$ cat config.mk
export PLATFORM = ihp-sg13g2
export DESIGN_NAME = imem_prog_loader
export DESIGN_NICKNAME = d
export VERILOG_FILES = /design/src/rtl/loader_pkg.sv /design/src/rtl/loader_word_asm.sv /design/src/rtl/imem_prog_loader.sv
export SDC_FILE = /design/constraint.sdc
export NUM_CORES = 1
export LEC_CHECK = 0
export ABC_CLOCK_PERIOD_IN_PS = 3800
export BUFFER_PORTS_ARGS = -buffer_cell sg13g2_buf_2
export CORE_ASPECT_RATIO = 1.5
export CORE_UTILIZATION = 40
export DETAILED_ROUTE_END_ITERATION = 6
export GPL_TIMING_DRIVEN = 0
export PLACE_DENSITY_LB_ADDON = 0.1
export SETUP_SLACK_MARGIN = 0.05
export SLEW_MARGIN = 20
export SYNTH_ARGS = -nofsm -noshare
export SYNTH_HDL_FRONTEND = slang
export SYNTH_SLANG_ARGS = --single-unit
$ cat constraint.sdc
create_clock -name clk -period 3.8 [get_ports clk]
set_clock_uncertainty 0.1 [all_clocks]
set_input_delay 0.38 -clock clk [delete_from_list [all_inputs] [get_ports clk]]
set_output_delay 0.38 -clock clk [all_outputs]
set_load 0.05 [all_outputs]
$ cat src/rtl/loader_pkg.sv
// Shared types and constants for the boot-time instruction-memory loader.
package loader_pkg;

  typedef enum logic [2:0] {LEN, DATA, CHK, DONE, ERR} state_e;

  localparam int BYTE_W        = 8;
  localparam int WORD_W        = 32;
  localparam int LEN_BYTES     = 4;
  localparam int MAX_WORDS_DEF = 16384;

endpackage

$ cat src/rtl/loader_word_asm.sv
// Little-endian byte-to-word assembler, shared by the length header and the payload.
module loader_word_asm
  import loader_pkg::*;
(
  input  logic              clk,
  input  logic              rst,
  input  logic              byte_vld_i,
  input  logic [BYTE_W-1:0] byte_i,
  output logic              word_vld_o,
  output logic [WORD_W-1:0] word_o
);

  logic [1:0]               cnt_q;
  logic [WORD_W-BYTE_W-1:0] sr_q;

  always_ff @(posedge clk) begin
    if (rst) begin
      cnt_q <= '0;
    end else if (byte_vld_i) begin
      cnt_q <= cnt_q + 2'd1;
    end
  end

  // Holds the first three bytes; the fourth completes the word without a register stage.
  always_ff @(posedge clk) begin
    if (byte_vld_i) begin
      sr_q <= {byte_i, sr_q[WORD_W-BYTE_W-1:BYTE_W]};
    end
  end

  assign word_vld_o = byte_vld_i && (cnt_q == 2'(LEN_BYTES - 1));
  assign word_o     = {byte_i, sr_q};

endmodule

$ cat src/rtl/imem_prog_loader.sv
// Streams a length-prefixed image into instruction memory and holds the core in reset until done.
// Optional trailer checksum is compiled in with LOADER_CHECKSUM_EN.
module imem_prog_loader
  import loader_pkg::*;
#(
  parameter logic [31:0] BASE_ADDR = 32'h0000_0000,
  parameter int          MAX_WORDS = MAX_WORDS_DEF
) (
  input  logic        clk,
  input  logic        rst,
  input  logic        in_valid,
  input  logic [7:0]  in_data,
  output logic        in_ready,
  output logic        imem_we,
  output logic [31:0] imem_addr,
  output logic [31:0] imem_wdata,
  output logic        cpu_rst,
  output logic        done,
  output logic        error,
  output logic [15:0] word_count
);

  localparam logic [31:0] MAX_W = 32'(MAX_WORDS);
`ifdef LOADER_CHECKSUM_EN
  localparam state_e TAIL = CHK;
`else
  localparam state_e TAIL = DONE;
`endif

  state_e        state_q, state_d;
  logic          init_q;
  logic          we_q;
  logic [31:0]   wdata_q;
  logic [15:0]   wcnt_q;
  logic [15:0]   n_q;
  logic          last_q;
  logic          accept;
  logic          asm_vld;
  logic          word_vld;
  logic [31:0]   word;

  assign accept  = in_valid && in_ready;
  assign asm_vld = accept && (state_q == LEN || state_q == DATA);

  loader_word_asm u_asm (
    .clk       (clk),
    .rst       (rst),
    .byte_vld_i(asm_vld),
    .byte_i    (in_data),
    .word_vld_o(word_vld),
    .word_o    (word)
  );

`ifdef LOADER_CHECKSUM_EN
  logic [7:0] sum_q;
  logic [7:0] sum_chk;
  assign sum_chk = sum_q + in_data;

  always_ff @(posedge clk) begin
    if (rst) begin
      sum_q <= '0;
    end else if (state_q == DATA && accept) begin
      sum_q <= sum_q + in_data;
    end
  end
`endif

  always_ff @(posedge clk) begin
    if (rst) state_q <= LEN;
    else     state_q <= state_d;
  end

  always_comb begin
    state_d = state_q;
    case (state_q)
      LEN: begin
        if (word_vld) begin
          if (word > MAX_W)     state_d = ERR;
          else if (word == '0)  state_d = TAIL;
          else                  state_d = DATA;
        end
      end
      // Leave DATA only once the final word's write strobe has been issued.
      DATA: if (we_q && last_q) state_d = TAIL;
      CHK: begin
`ifdef LOADER_CHECKSUM_EN
        if (accept) state_d = (sum_chk == 8'd0) ? DONE : ERR;
`else
        state_d = ERR;
`endif
      end
      DONE:    state_d = DONE;
      ERR:     state_d = ERR;
      default: state_d = ERR;
    endcase
  end

  always_comb begin
    in_ready = init_q && (state_q == LEN || (state_q == DATA && !last_q) || state_q == CHK);
    done     = (state_q == DONE);
    error    = (state_q == ERR);
    cpu_rst  = (state_q != DONE);
  end

  always_ff @(posedge clk) begin
    if (rst) begin
      init_q  <= 1'b0;
      we_q    <= 1'b0;
      wdata_q <= '0;
      wcnt_q  <= '0;
      n_q     <= '0;
      last_q  <= 1'b0;
    end else begin
      init_q <= 1'b1;
      we_q   <= (state_q == DATA) && word_vld;
      if (state_q == DATA && word_vld) begin
        wdata_q <= word;
      end
      if (state_q == LEN && word_vld) begin
        n_q <= word[15:0];
      end
      if (we_q) begin
        wcnt_q <= wcnt_q + 16'd1;
      end
      // A word completes at least three cycles after the previous write, so wcnt_q is settled here.
      if (state_q == DATA && word_vld && (wcnt_q + 16'd1 == n_q)) begin
        last_q <= 1'b1;
      end else if (we_q && last_q) begin
        last_q <= 1'b0;
      end
    end
  end

  assign imem_we    = we_q;
  assign imem_wdata = wdata_q;
  assign imem_addr  = BASE_ADDR + {14'd0, wcnt_q, 2'b00};
  assign word_count = wcnt_q;

endmodule

==> impl_metrics.tcl, run 1 <==
set metrics [dict create \
    fmax_mhz 508.9 \
    placement.cell_area_um2 10770 \
    number_of_antenna_violations_at_the_first_check_in_global_routing 0 \
    pins_over_their_fanout_limit 1 \
    first_pass_iters 5 \
    grt_start_max_net_pins 17 \
    worstMarginPinSlew_ns 0.5212 \
    pwr_per_cell_area_nw_per_um2 221.5 \
    synth.mux.area_fraction_pct 5.373 \
    layout_worst_path_cycle_share_pct 51.71 \
    number_of_top_level_design_ports 96 \
    time_the_worst_path_needs_with_i_o_delays_and_setup_ns 1.965 \
    num_vias 3984 \
    synth_seq_area_share_pct 51.58 \
    coreArea_um2 22300 \
    hold-path-cell-count 3 \
    cts_root_buf "sg13g2_buf_8" \
    multi_input_comb_area_um2 3712 \
    count_of_warnings_emitted_by_yosys 1 \
    synth.cell_area_um2 9117 \
    post-route-cell-area_um2 11520 \
    dpl_worst_slack_ns 1.697 \
    yosys.area_share.xor_xnor_pct 4.458 \
    synth_largest_area_cell "sg13g2_dfrbpq_1" \
    die_y_um 219.9 \
    maxCapViolations 0 \
    crit_path_max_fanout 8 \
    rsz0062_at_grt "no" \
    final_critical_path_setup_slack_ns 1.835 \
    syn2layout_area_growth_pct 26.33 \
    tritoncts_num_sinks 96 \
    dieWidth_um 158.3 \
    status "finished, violations left" \
    synth_comb_area_leader "simple AND/OR/NAND/NOR gates" \
    core.rowCount 48 \
    layout.filler_cells 1283 \
    synth.distinct_cells 36 \
    timing.final.hold_violations 0 \
    syn_avg_cell_area_um2 17.37 \
    cts_resized 0 \
    starting_density_pct 40.89 \
    final_nets 763 \
    detailedRoute.firstIterationViolations 224 \
    ranking_of_synthesized_cells_by_instance_count "sg13g2_dfrbpq_1 (96), sg13g2_nand2_1 (77), sg13g2_buf_1 (50)" \
    count_of_final_max_slew_check_failures 0 \
    insertion_delay_ns 0.30 \
    overflow 0 \
    end_kind "flip-flop" \
    fin_util_pct 51.66 \
    insertedDiodeCount 0 \
    synthCells 525 \
    post_synth_and_or_nand_nor_area_fraction_pct 21.75 \
    hold_buffers 0 \
    worst-endpoint-required_ns 3.87 \
    postCtsSetupRepairBufs 0 \
    layout.area.seq_um2 4703 \
    routabilityCongestion 0.5003 \
    groute.usage.overall_pct 7.372 \
    setup_violations 0 \
    synth_largest_type_area_fraction_pct 51.58 \
    routed_wirelength_um 18580 \
    htree_levels 4 \
    ys_seq_elements 96 \
    maxSlewHeadroom_pct 79.21 \
    vdd_ir_drop_max_v 0.003461 \
    drt.antenna.violating_nets 0 \
    cts_inserted_buffers 17 \
    final-instance-count-excl-fill 750 \
    synth_top_flop_cell "sg13g2_dfrbpq_1" \
    critical_path_arrival_ns 2.04 \
    violations "max-fanout violations" \
    setup.worst_path.start_class "flip-flop" \
    timing.setup.tns_ns 0 \
    compound_cell_area_share_of_the_yosys_netlist_pct 9.134 \
    hpwl_um 14870 \
    detail_route.wl_per_cell_um 24.77 \
    leakagePower_nw 736.4 \
    grt_pass1_wl_um 28550 \
    ctsLongestPathBuffers 2 \
    cts_tree "done" \
    hold_path.class "input pin to flip-flop" \
    critical_path_class "flip-flop to flip-flop" \
    count_of_cells_along_the_worst_register_to_register_path 7 \
    port_buffers 78 \
    vias_per_instance 5.312 \
    wl_metal3_um 7148 \
    floorplan.die_area_um2 34800 \
    clkTransAtPathRegs_ns 0.03 \
    ys_top_cells_by_area "sg13g2_dfrbpq_1 (52%), sg13g2_nand2_1 (6.1%), sg13g2_mux2_1 (5.4%)" \
    dp_cells 733 \
    metal4_wirelength_um 581 \
    first_global_vias 4082 \
    tap-cell-count 0 \
    metal2_wl_um 10840 \
    drt_drc_violations_left 0 \
    synthMostInstantiatedCell "sg13g2_dfrbpq_1" \
    drive_gt1_share_pct 23.33 \
]
## worst paths after layout
path / from / slack, ns / to
hold / removal: in_data[6] / 0.17 / imem_wdata[30]$_SDFFE_PP0P_
setup reg to reg: state_q[2]$_SDFFE_PP0P_ / 1.83 / imem_wdata[29]$_SDFFE_PP0P_
setup / recovery: state_q[2]$_SDFFE_PP0P_ / 1.83 / imem_wdata[29]$_SDFFE_PP0P_
hold reg to reg: imem_wdata[13]$_SDFFE_PP0P_ / 0.20 / imem_wdata[13]$_SDFFE_PP0P_
## through the flow
step | power, mW | hold slack (ns)
finish | 2.551 | 0.1721
floorplan | 1.579 | 0.1812
detailed placement | 1.635 | 0.1915
global route | 2.626 | 0.1557
CTS | 2.568 | 0.1499
global placement | 1.630 | 0.1890
## per-layer routing
layer | part of all wire [%] | GRT usage [%] | vias up
Metal4 | 3.1 | 0.2408 | 0
Metal2 | 58 | 20.08 | 1753
Metal1 | - | - | 2142
Metal3 | 38 | 10.12 | 89
Metal5 | 0 | 0 | -
## where the power goes
group / switching (mW) / internal, mW
clock: 0.297 / 0.630
sequential: 0.0732 / 1.45
combinational: 0.0570 / 0.0457
## logic make-up (layout without fill, tap and decap cells)
logic type                count (synthesis)  in the layout
DFF                                      96             96
buffers and inverters                    80            195
xor gates and xnor gates                 28             28
AOI/OAI and AO/OA                        70             70
muxes                                    27             27
other                                     2            112
and+or+nand+nor                         222            222
## sequential cells by signal, summed over array words and instances, names as in the netlist
signal,cells
u_asm.cnt_q,2
init_q,1
last_q,1
imem_we,1
n_q,16
u_asm.sr_q,24
imem_wdata,32
word_count,16
state_q,3
## critical path, stage by stage (launching register included)
cell and delay [ns]:
sg13g2_dfrbpq_1 0.22, sg13g2_nor2_2 0.15, sg13g2_nand4_1 0.29, sg13g2_nor4_2 0.48, sg13g2_buf_8 0.20, sg13g2_buf_1 0.23, sg13g2_nand2_2 0.10, sg13g2_a21oi_2 0.07
## cell type report
cell class	instances	share of cell area, %
timing repair buffer	98	7.404
inverter	13	0.6144
buffer	67	5.356
tie	112	7.057
clock buffer	17	6.506
multi-input combinational	347	32.23
sequential	96	40.83
## layout by cell type (no fill, tap or decap), types with 24 or more instances in the layout
master           synthesis  final
sg13g2_a21oi_1          24     24
sg13g2_a21oi_2          30     30
sg13g2_buf_1            50     70
sg13g2_buf_2             7     85
sg13g2_dfrbpq_1         96     96
sg13g2_mux2_1           27     27
sg13g2_nand2_1          77     77
sg13g2_nand2_2          30     30
sg13g2_nor2_1           32     32
sg13g2_tiehi             1     96
Note: power is estimated with default switching activity, not from simulation.
==> run 2, diff against run 1 <==
--- a/config.mk
+++ b/config.mk
@@ -5,7 +5,7 @@
 export SDC_FILE = /design/constraint.sdc
 export NUM_CORES = 1
 export LEC_CHECK = 0
-export ABC_CLOCK_PERIOD_IN_PS = 3800
+export ABC_CLOCK_PERIOD_IN_PS = 1900
 export BUFFER_PORTS_ARGS = -buffer_cell sg13g2_buf_2
 export CORE_ASPECT_RATIO = 1.5
 export CORE_UTILIZATION = 40
==> constraint.sdc (replaced) <==
create_clock -name clk -period 1.9 [get_ports clk]
set_clock_uncertainty 0.1 [all_clocks]
set_input_delay 0.19 -clock clk [delete_from_list [all_inputs] [get_ports clk]]
set_output_delay 0.19 -clock clk [all_outputs]
set_load 0.05 [all_outputs]
==> impl_metrics.tcl, run 2 (synthesis gave the netlist of run 1 again) <==
set metrics [dict create \
    status "finished, violations left" \
    violations "max-fanout violations" \
    post-route-cell-area_um2 11730 \
    insertedDiodeCount 0 \
    hold_path.class "input pin to flip-flop" \
    rsz0062_at_grt "no" \
    pins_over_their_fanout_limit 1 \
    maxSlewHeadroom_pct 87.26 \
    floorplan.die_area_um2 34800 \
    layout_worst_path_cycle_share_pct 90.10 \
    reg2reg_from "state_q[2]$_SDFFE_PP0P_" \
    grt_pass1_wl_um 28930 \
    time_the_worst_path_needs_with_i_o_delays_and_setup_ns 1.712 \
    cts_inserted_buffers 17 \
    pwr_per_cell_area_nw_per_um2 435.7 \
    ctsLongestPathBuffers 2 \
    most_prevalent_standard_cell_on_the_critical_path "sg13g2_buf_8" \
    drt_drc_violations_left 0 \
    routed_wirelength_um 18730 \
    fmax_mhz 584.2 \
    hold_slack_ns 0.02978 \
    insertion_delay_ns 0.30 \
    critical_path_class "flip-flop to flip-flop" \
    maxCapViolations 0 \
    hold_path.startpoint "rst" \
    setup_violations 0 \
    htree_levels 4 \
    first_global_vias 4125 \
    critical_path_arrival_ns 1.78 \
    layout.filler_cells 1269 \
    crit_family "simple AND/OR/NAND/NOR gates" \
    number_of_top_level_design_ports 96 \
    total_internal_power_mw 4.256 \
    worstMarginPinSlew_ns 0.3195 \
    timing.setup.tns_ns 0 \
    crit_buf_inv 3 \
    vias_per_instance 5.310 \
    top_library_cells_by_usage_in_the_layout_fill_and_taps_aside "sg13g2_dfrbpq_1 (96), sg13g2_tiehi (96), sg13g2_buf_2 (87)" \
    timing.final.hold_violations 0 \
    worst-endpoint-required_ns 1.97 \
    final_nets 778 \
    count_of_final_max_slew_check_failures 0 \
    detail_route.wl_per_cell_um 24.48 \
    hpwl_um 14870 \
    num_vias 4062 \
    die_y_um 219.9 \
    cpPeakStageDelay_ns 0.29 \
    crit_path_max_fanout 8 \
    vdd_ir_drop_max_v 0.006919 \
    tap-cell-count 0 \
    core.rowCount 48 \
    coreArea_um2 22300 \
    end_kind "flip-flop" \
    setup.worst_path.start_class "flip-flop" \
    syn2layout_area_growth_pct 28.66 \
    dieWidth_um 158.3 \
    combinationalPowerShare_pct 4.2 \
    number_of_antenna_violations_at_the_first_check_in_global_routing 0 \
    timing.critical_path.slowest_stage_cell "sg13g2_nand4_1" \
    groute.usage.overall_pct 7.461 \
    leakagePower_nw 726.7 \
    share_seq_of_total_power_pct 59.6 \
    starting_density_pct 40.89 \
    crit_chain "nor2_2 -> nand4_1 -> nor4_2 -> buf_8 -> buf_8 -> buf_1 -> nand2_2 -> a21oi_2" \
    tritoncts_num_sinks 96 \
    clkTransAtPathRegs_ns 0.03 \
    clkPwrFrac_pct 36.2 \
    grt_start_max_net_pins 17 \
    detailedRoute.firstIterationViolations 177 \
    drt.antenna.violating_nets 0 \
    routabilityCongestion 0.5003 \
    largest_reg_flops 32 \
    overflow 0 \
    netSwitchingPower_mw 0.8535 \
    first_pass_iters 4 \
    drive_gt1_share_pct 23.40 \
    port_buffers 78 \
    cts_root_buf "sg13g2_buf_8" \
    startpoint "state_q[2]$_SDFFE_PP0P_" \
    placement.cell_area_um2 10770 \
    power.switching_fraction_pct 16.70 \
    cts_tree "done" \
]
==> run 2: cell count changes in the layout (fill, tap and decap cells not counted) <==
cell / change
sg13g2_dlygate4sd3_1: +8
sg13g2_buf_8: +1
sg13g2_nor4_1: -1
sg13g2_nor4_2: +1
sg13g2_buf_1: +4
sg13g2_buf_2: +2
==> run 2: layout make-up <==
type | count | area [µm²] | area share, %
multi-input cells | 347 | 3723 | 31.74
inverters | 13 | 70.76 | 0.6032
plain buffers | 67 | 616.9 | 5.259
flip-flops and latches | 96 | 4703 | 40.09
repair buffers | 113 | 1054 | 8.987
clock buffers | 17 | 749.3 | 6.388
tie cells | 112 | 812.9 | 6.930
==> run 2: worst paths after layout <==
| path | end | slack (ns) | cells after the start |
|---|---|---|---|
| setup / recovery | imem_wdata[6]$_SDFFE_PP0P_ | 0.19 | 8 |
| hold / removal | last_q$_SDFFE_PP0P_ | 0.03 | 4 |
| setup reg to reg | imem_wdata[6]$_SDFFE_PP0P_ | 0.19 | 8 |
| hold reg to reg | imem_wdata[13]$_SDFFE_PP0P_ | 0.20 | 2 |
==> run 2: through the flow <==
| stage | power (mW) | worst slack (ns) | utilization, % | cells |
|---|---|---|---|---|
| final | 5.111 | 0.1882 | 52.61 | 765 |
| after global routing | 5.264 | 0.08462 | 52.61 | 765 |
| after detailed placement | 3.270 | -0.01271 | 48.30 | 733 |
| after global placement | 3.259 | 0.2208 | 47.65 | 713 |
| after floorplan | 3.158 | 0.2701 | - | 635 |
| after CTS | 5.146 | 0.09348 | 52.35 | 759 |
==> run 2: repair_timing <==
item                       in CTS  in global routing
hold endpoints to repair       14                  0
setup buffers                   1                  6
setup endpoints to repair      24                  1
pin swaps                       1                  2
resized for setup               0                  2
hold buffers                    8                  0
==> run 2: worst reg2reg max path, stage delays in order, from the launching register on <==
cell and delay (ns):
sg13g2_dfrbpq_1 0.22, sg13g2_nor2_2 0.14, sg13g2_nand4_1 0.29, sg13g2_nor4_2 0.21, sg13g2_buf_8 0.14, sg13g2_buf_8 0.08, sg13g2_buf_1 0.22, sg13g2_nand2_2 0.11
sg13g2_a21oi_2 0.08
==> run 2: metal layers <==
layer / global-route usage (%) / routed length [µm] / part of all wire, % / up-vias
Metal1: - / - / - / 2172
Metal2: 20.39 / 10730 / 57 / 1792
Metal3: 10.20 / 7206 / 38 / 98
Metal4: 0.2281 / 792 / 4.2 / 0
Metal5: 0 / 0 / 0 / -
==> run 2: power by group through the flow <==
stage	registers [mW]	logic [mW]	clock network [mW]
2_1_floorplan	2.99	0.167	0
3_3_place_gp	3.07	0.192	0
3_5_place_dp	3.07	0.200	0
4_1_cts	3.05	0.211	1.89
5_1_grt	3.06	0.238	1.97
6_report	3.04	0.215	1.85
==> run 3, diff against run 2 <==
--- a/config.mk
+++ b/config.mk
@@ -13,7 +13,9 @@
 export GPL_TIMING_DRIVEN = 0
 export PLACE_DENSITY_LB_ADDON = 0.1
 export SETUP_SLACK_MARGIN = 0.05
+export SKIP_CTS_REPAIR_TIMING = 1
 export SLEW_MARGIN = 20
 export SYNTH_ARGS = -nofsm -noshare
 export SYNTH_HDL_FRONTEND = slang
+export SYNTH_HIERARCHICAL = 1
 export SYNTH_SLANG_ARGS = --single-unit
==> impl_metrics.tcl, run 3 <==
set metrics [dict create \
    timing.critical_path.slowest_stage_cell "sg13g2_dfrbpq_2" \
    drive_gt1_share_pct 17.18 \
    tritoncts_num_sinks 96 \
    layout.area.seq_um2 4705 \
    number_of_antenna_violations_at_the_first_check_in_global_routing 0 \
    count_of_cells_along_the_worst_register_to_register_path 14 \
    first_global_vias 3791 \
    core.rowCount 47 \
    hold-path-cell-count 2 \
    final_critical_path_setup_slack_ns -0.2410 \
    critical_path_class "flip-flop to flip-flop" \
    timing.final.hold_violations 0 \
    critical_path_arrival_ns 2.22 \
    layout_worst_path_cycle_share_pct 112.7 \
    groute.usage.overall_pct 7.085 \
    leakagePower_nw 664.7 \
    coreArea_um2 21230 \
    time_the_worst_path_needs_with_i_o_delays_and_setup_ns 2.141 \
    final-instance-count-excl-fill 780 \
    synth.distinct_cells 34 \
    clkTransAtPathRegs_ns 0.03 \
    total_internal_power_mw 4.373 \
    most_prevalent_standard_cell_on_the_critical_path "sg13g2_buf_16" \
    insertedDiodeCount 0 \
    status "finished, violations left" \
    port_buffers 79 \
    detail_route.wl_per_cell_um 21.98 \
    insertion_delay_ns 0.29 \
    synth_largest_type_area_fraction_pct 54.35 \
    htree_levels 4 \
    grt_pass1_wl_um 25970 \
    ctsLongestPathBuffers 2 \
    synth_seq_area_share_pct 54.35 \
    drt.antenna.violating_nets 0 \
    fmax_mhz 467.1 \
    multi_input_comb_area_um2 3308 \
    drt_drc_violations_left 0 \
    vias_per_instance 4.864 \
    pins_over_their_fanout_limit 1 \
    number_of_top_level_design_ports 96 \
    setup.worst_path.start_class "flip-flop" \
    first_pass_iters 4 \
    dieWidth_um 155.1 \
    hpwl_um 13830 \
    metal4_wirelength_um 519 \
    end_kind "flip-flop" \
    maxSlewHeadroom_pct 84.65 \
    setup_violations 26 \
    timing.setup.tns_ns -1.699 \
    overflow 0 \
    ranking_of_synthesized_cells_by_instance_count "sg13g2_nand2_1 (109), sg13g2_dfrbpq_1 (96), sg13g2_buf_1 (57)" \
    detailedRoute.firstIterationViolations 198 \
    grt_start_max_net_pins 17 \
    hold_end "imem_wdata[12]$_SDFFE_PP0P_" \
    cpPeakStageDelay_ns 0.20 \
    starting_density_pct 40.75 \
    layout.filler_cells 1190 \
    synthCells 498 \
    count_of_final_max_slew_check_failures 0 \
    num_vias 3794 \
    syn2layout_area_growth_pct 34.98 \
    share_seq_of_total_power_pct 57.7 \
    netSwitchingPower_mw 0.8441 \
    synth_largest_area_cell "sg13g2_dfrbpq_1" \
    cts_inserted_buffers 17 \
    dp_cells 709 \
    largest_reg_flops 32 \
    cts_root_buf "sg13g2_buf_8" \
    total_power_consumption_mw 5.218 \
    regToRegSetupSlack_ns -0.24 \
    clkPwrFrac_pct 37.6 \
    count_of_warnings_emitted_by_yosys 4 \
    mostFrequentLayoutCell "sg13g2_buf_1" \
    floorplan.die_area_um2 33370 \
    tap-cell-count 0 \
    die_y_um 215.1 \
    power.switching_fraction_pct 16.18 \
    top_library_cells_by_usage_in_the_layout_fill_and_taps_aside "sg13g2_buf_1 (111), sg13g2_nand2_1 (108), sg13g2_tiehi (96)" \
    pwr_per_cell_area_nw_per_um2 446.7 \
    ys_seq_elements 96 \
    synth.cell_area_um2 8653 \
    vdd_ir_drop_max_v 0.01088 \
    crit_path_max_fanout 6 \
    r2r-end "last_q$_SDFFE_PP0P_" \
    routed_wirelength_um 17140 \
    synthMostInstantiatedCell "sg13g2_nand2_1" \
    reg2reg_from "state_q[1]$_SDFFE_PP0P_" \
    combinationalPowerShare_pct 4.7 \
    wl_metal3_um 6591 \
    ys_top_cells_by_area "sg13g2_dfrbpq_1 (54%), sg13g2_nand2_1 (9.1%), sg13g2_a21oi_1 (5.7%)" \
    cts_tree "done" \
    maxCapViolations 0 \
    hold_slack_ns 0.1954 \
    violations "max-fanout violations, negative setup slack" \
    crit_chain "o21ai_1 -> and3_2 -> and2_2 -> buf_16 -> buf_16 -> buf_16 -> and3_2 -> nor2b_2 -> nand3_1 -> buf_4 -> nor4_2 -> nand4_1 -> nor4_2 -> a21o_1" \
    rsz0062_at_grt "yes" \
    worst-endpoint-required_ns 1.98 \
    routabilityCongestion 0.5121 \
    worstMarginPinSlew_ns 0.3849 \
    hold_path.class "flip-flop to flip-flop" \
    final_nets 778 \
    startpoint "state_q[1]$_SDFFE_PP0P_" \
    synth_top_flop_cell "sg13g2_dfrbpq_1" \
    metal2_wl_um 10030 \
    hold_path.startpoint "imem_wdata[12]$_SDFFE_PP0P_" \
    syn_avg_cell_area_um2 17.38 \
]
## run 3: changes by cell type after synthesis, sizes merged, moves of 3 or more
cell / delta
inv: -4
nor2: -10
nand2b: +3
nor4: -6
buf: -3
nand4: -4
o21ai: -4
nor3: -4
nand3: -5
or2: -3
xor2: +7
nor2b: +3
## run 3: power groups by stage
stage               Clock [mW]  Sequential [mW]  Combinational (mW)
finish                    1.96             3.01               0.245
global route              2.08             3.03               0.268
CTS                       2.00             3.01               0.216
detailed placement           0             3.04               0.216
global placement             0             3.04               0.204
floorplan                    0             2.98               0.179
## run 3: logic make-up after synthesis
logic type / after synthesis / share of synthesized area [%]
simple gates: 203 / 19.52
flops: 96 / 54.35
buf+inv: 72 / 7.570
compound gates: 64 / 7.003
xor+xnor: 33 / 5.536
mux: 27 / 5.766
other cells: 3 / 0.2516
## run 3: layout make-up
| class | instances | share of cell area [%] |
|---|---|---|
| tie cells | 112 | 6.960 |
| multi-input cells | 327 | 28.32 |
| plain buffers | 61 | 5.127 |
| clock buffers | 32 | 7.348 |
| inverters | 9 | 0.4194 |
| flip-flops and latches | 96 | 40.28 |
| repair buffers | 143 | 11.54 |
## run 3: routing by layer
layer / track usage (%) / up-vias / share of wire [%]
Metal1: - / 2138 / -
Metal2: 19.40 / 1588 / 59
Metal3: 9.753 / 68 / 38
Metal4: 0.3849 / 0 / 3.0
Metal5: 0 / - / 0
## run 3: how the worst max path moves through the flow
stage,to,slack [ns],cells past startpoint
3_3_place_gp,last_q$_SDFFE_PP0P_,-0.41,12
5_1_grt,last_q$_SDFFE_PP0P_,-0.35,14
2_1_floorplan,last_q$_SDFFE_PP0P_,0.005,12
4_1_cts,last_q$_SDFFE_PP0P_,-0.85,13
6_report,last_q$_SDFFE_PP0P_,-0.24,14
3_5_place_dp,last_q$_SDFFE_PP0P_,-0.82,13
## run 3: stage by stage
step	utilization (%)	setup WS, ns	area, µm²
floorplan	-	0.004973	9451
global placement	47.89	-0.4135	10170
detailed placement	48.67	-0.8194	10330
CTS	52.71	-0.8480	11190
global route	55.00	-0.3488	11680
finish	55.00	-0.2410	11680
## run 3: critical path: cells and delay by family, from the launching register on
kind / cells / cell delay, ns
DFF: 1 / 0.20
buffers and inverters: 4 / 0.31
AOI/OAI and AO/OA: 2 / 0.24
and+or+nand+nor: 8 / 1.17
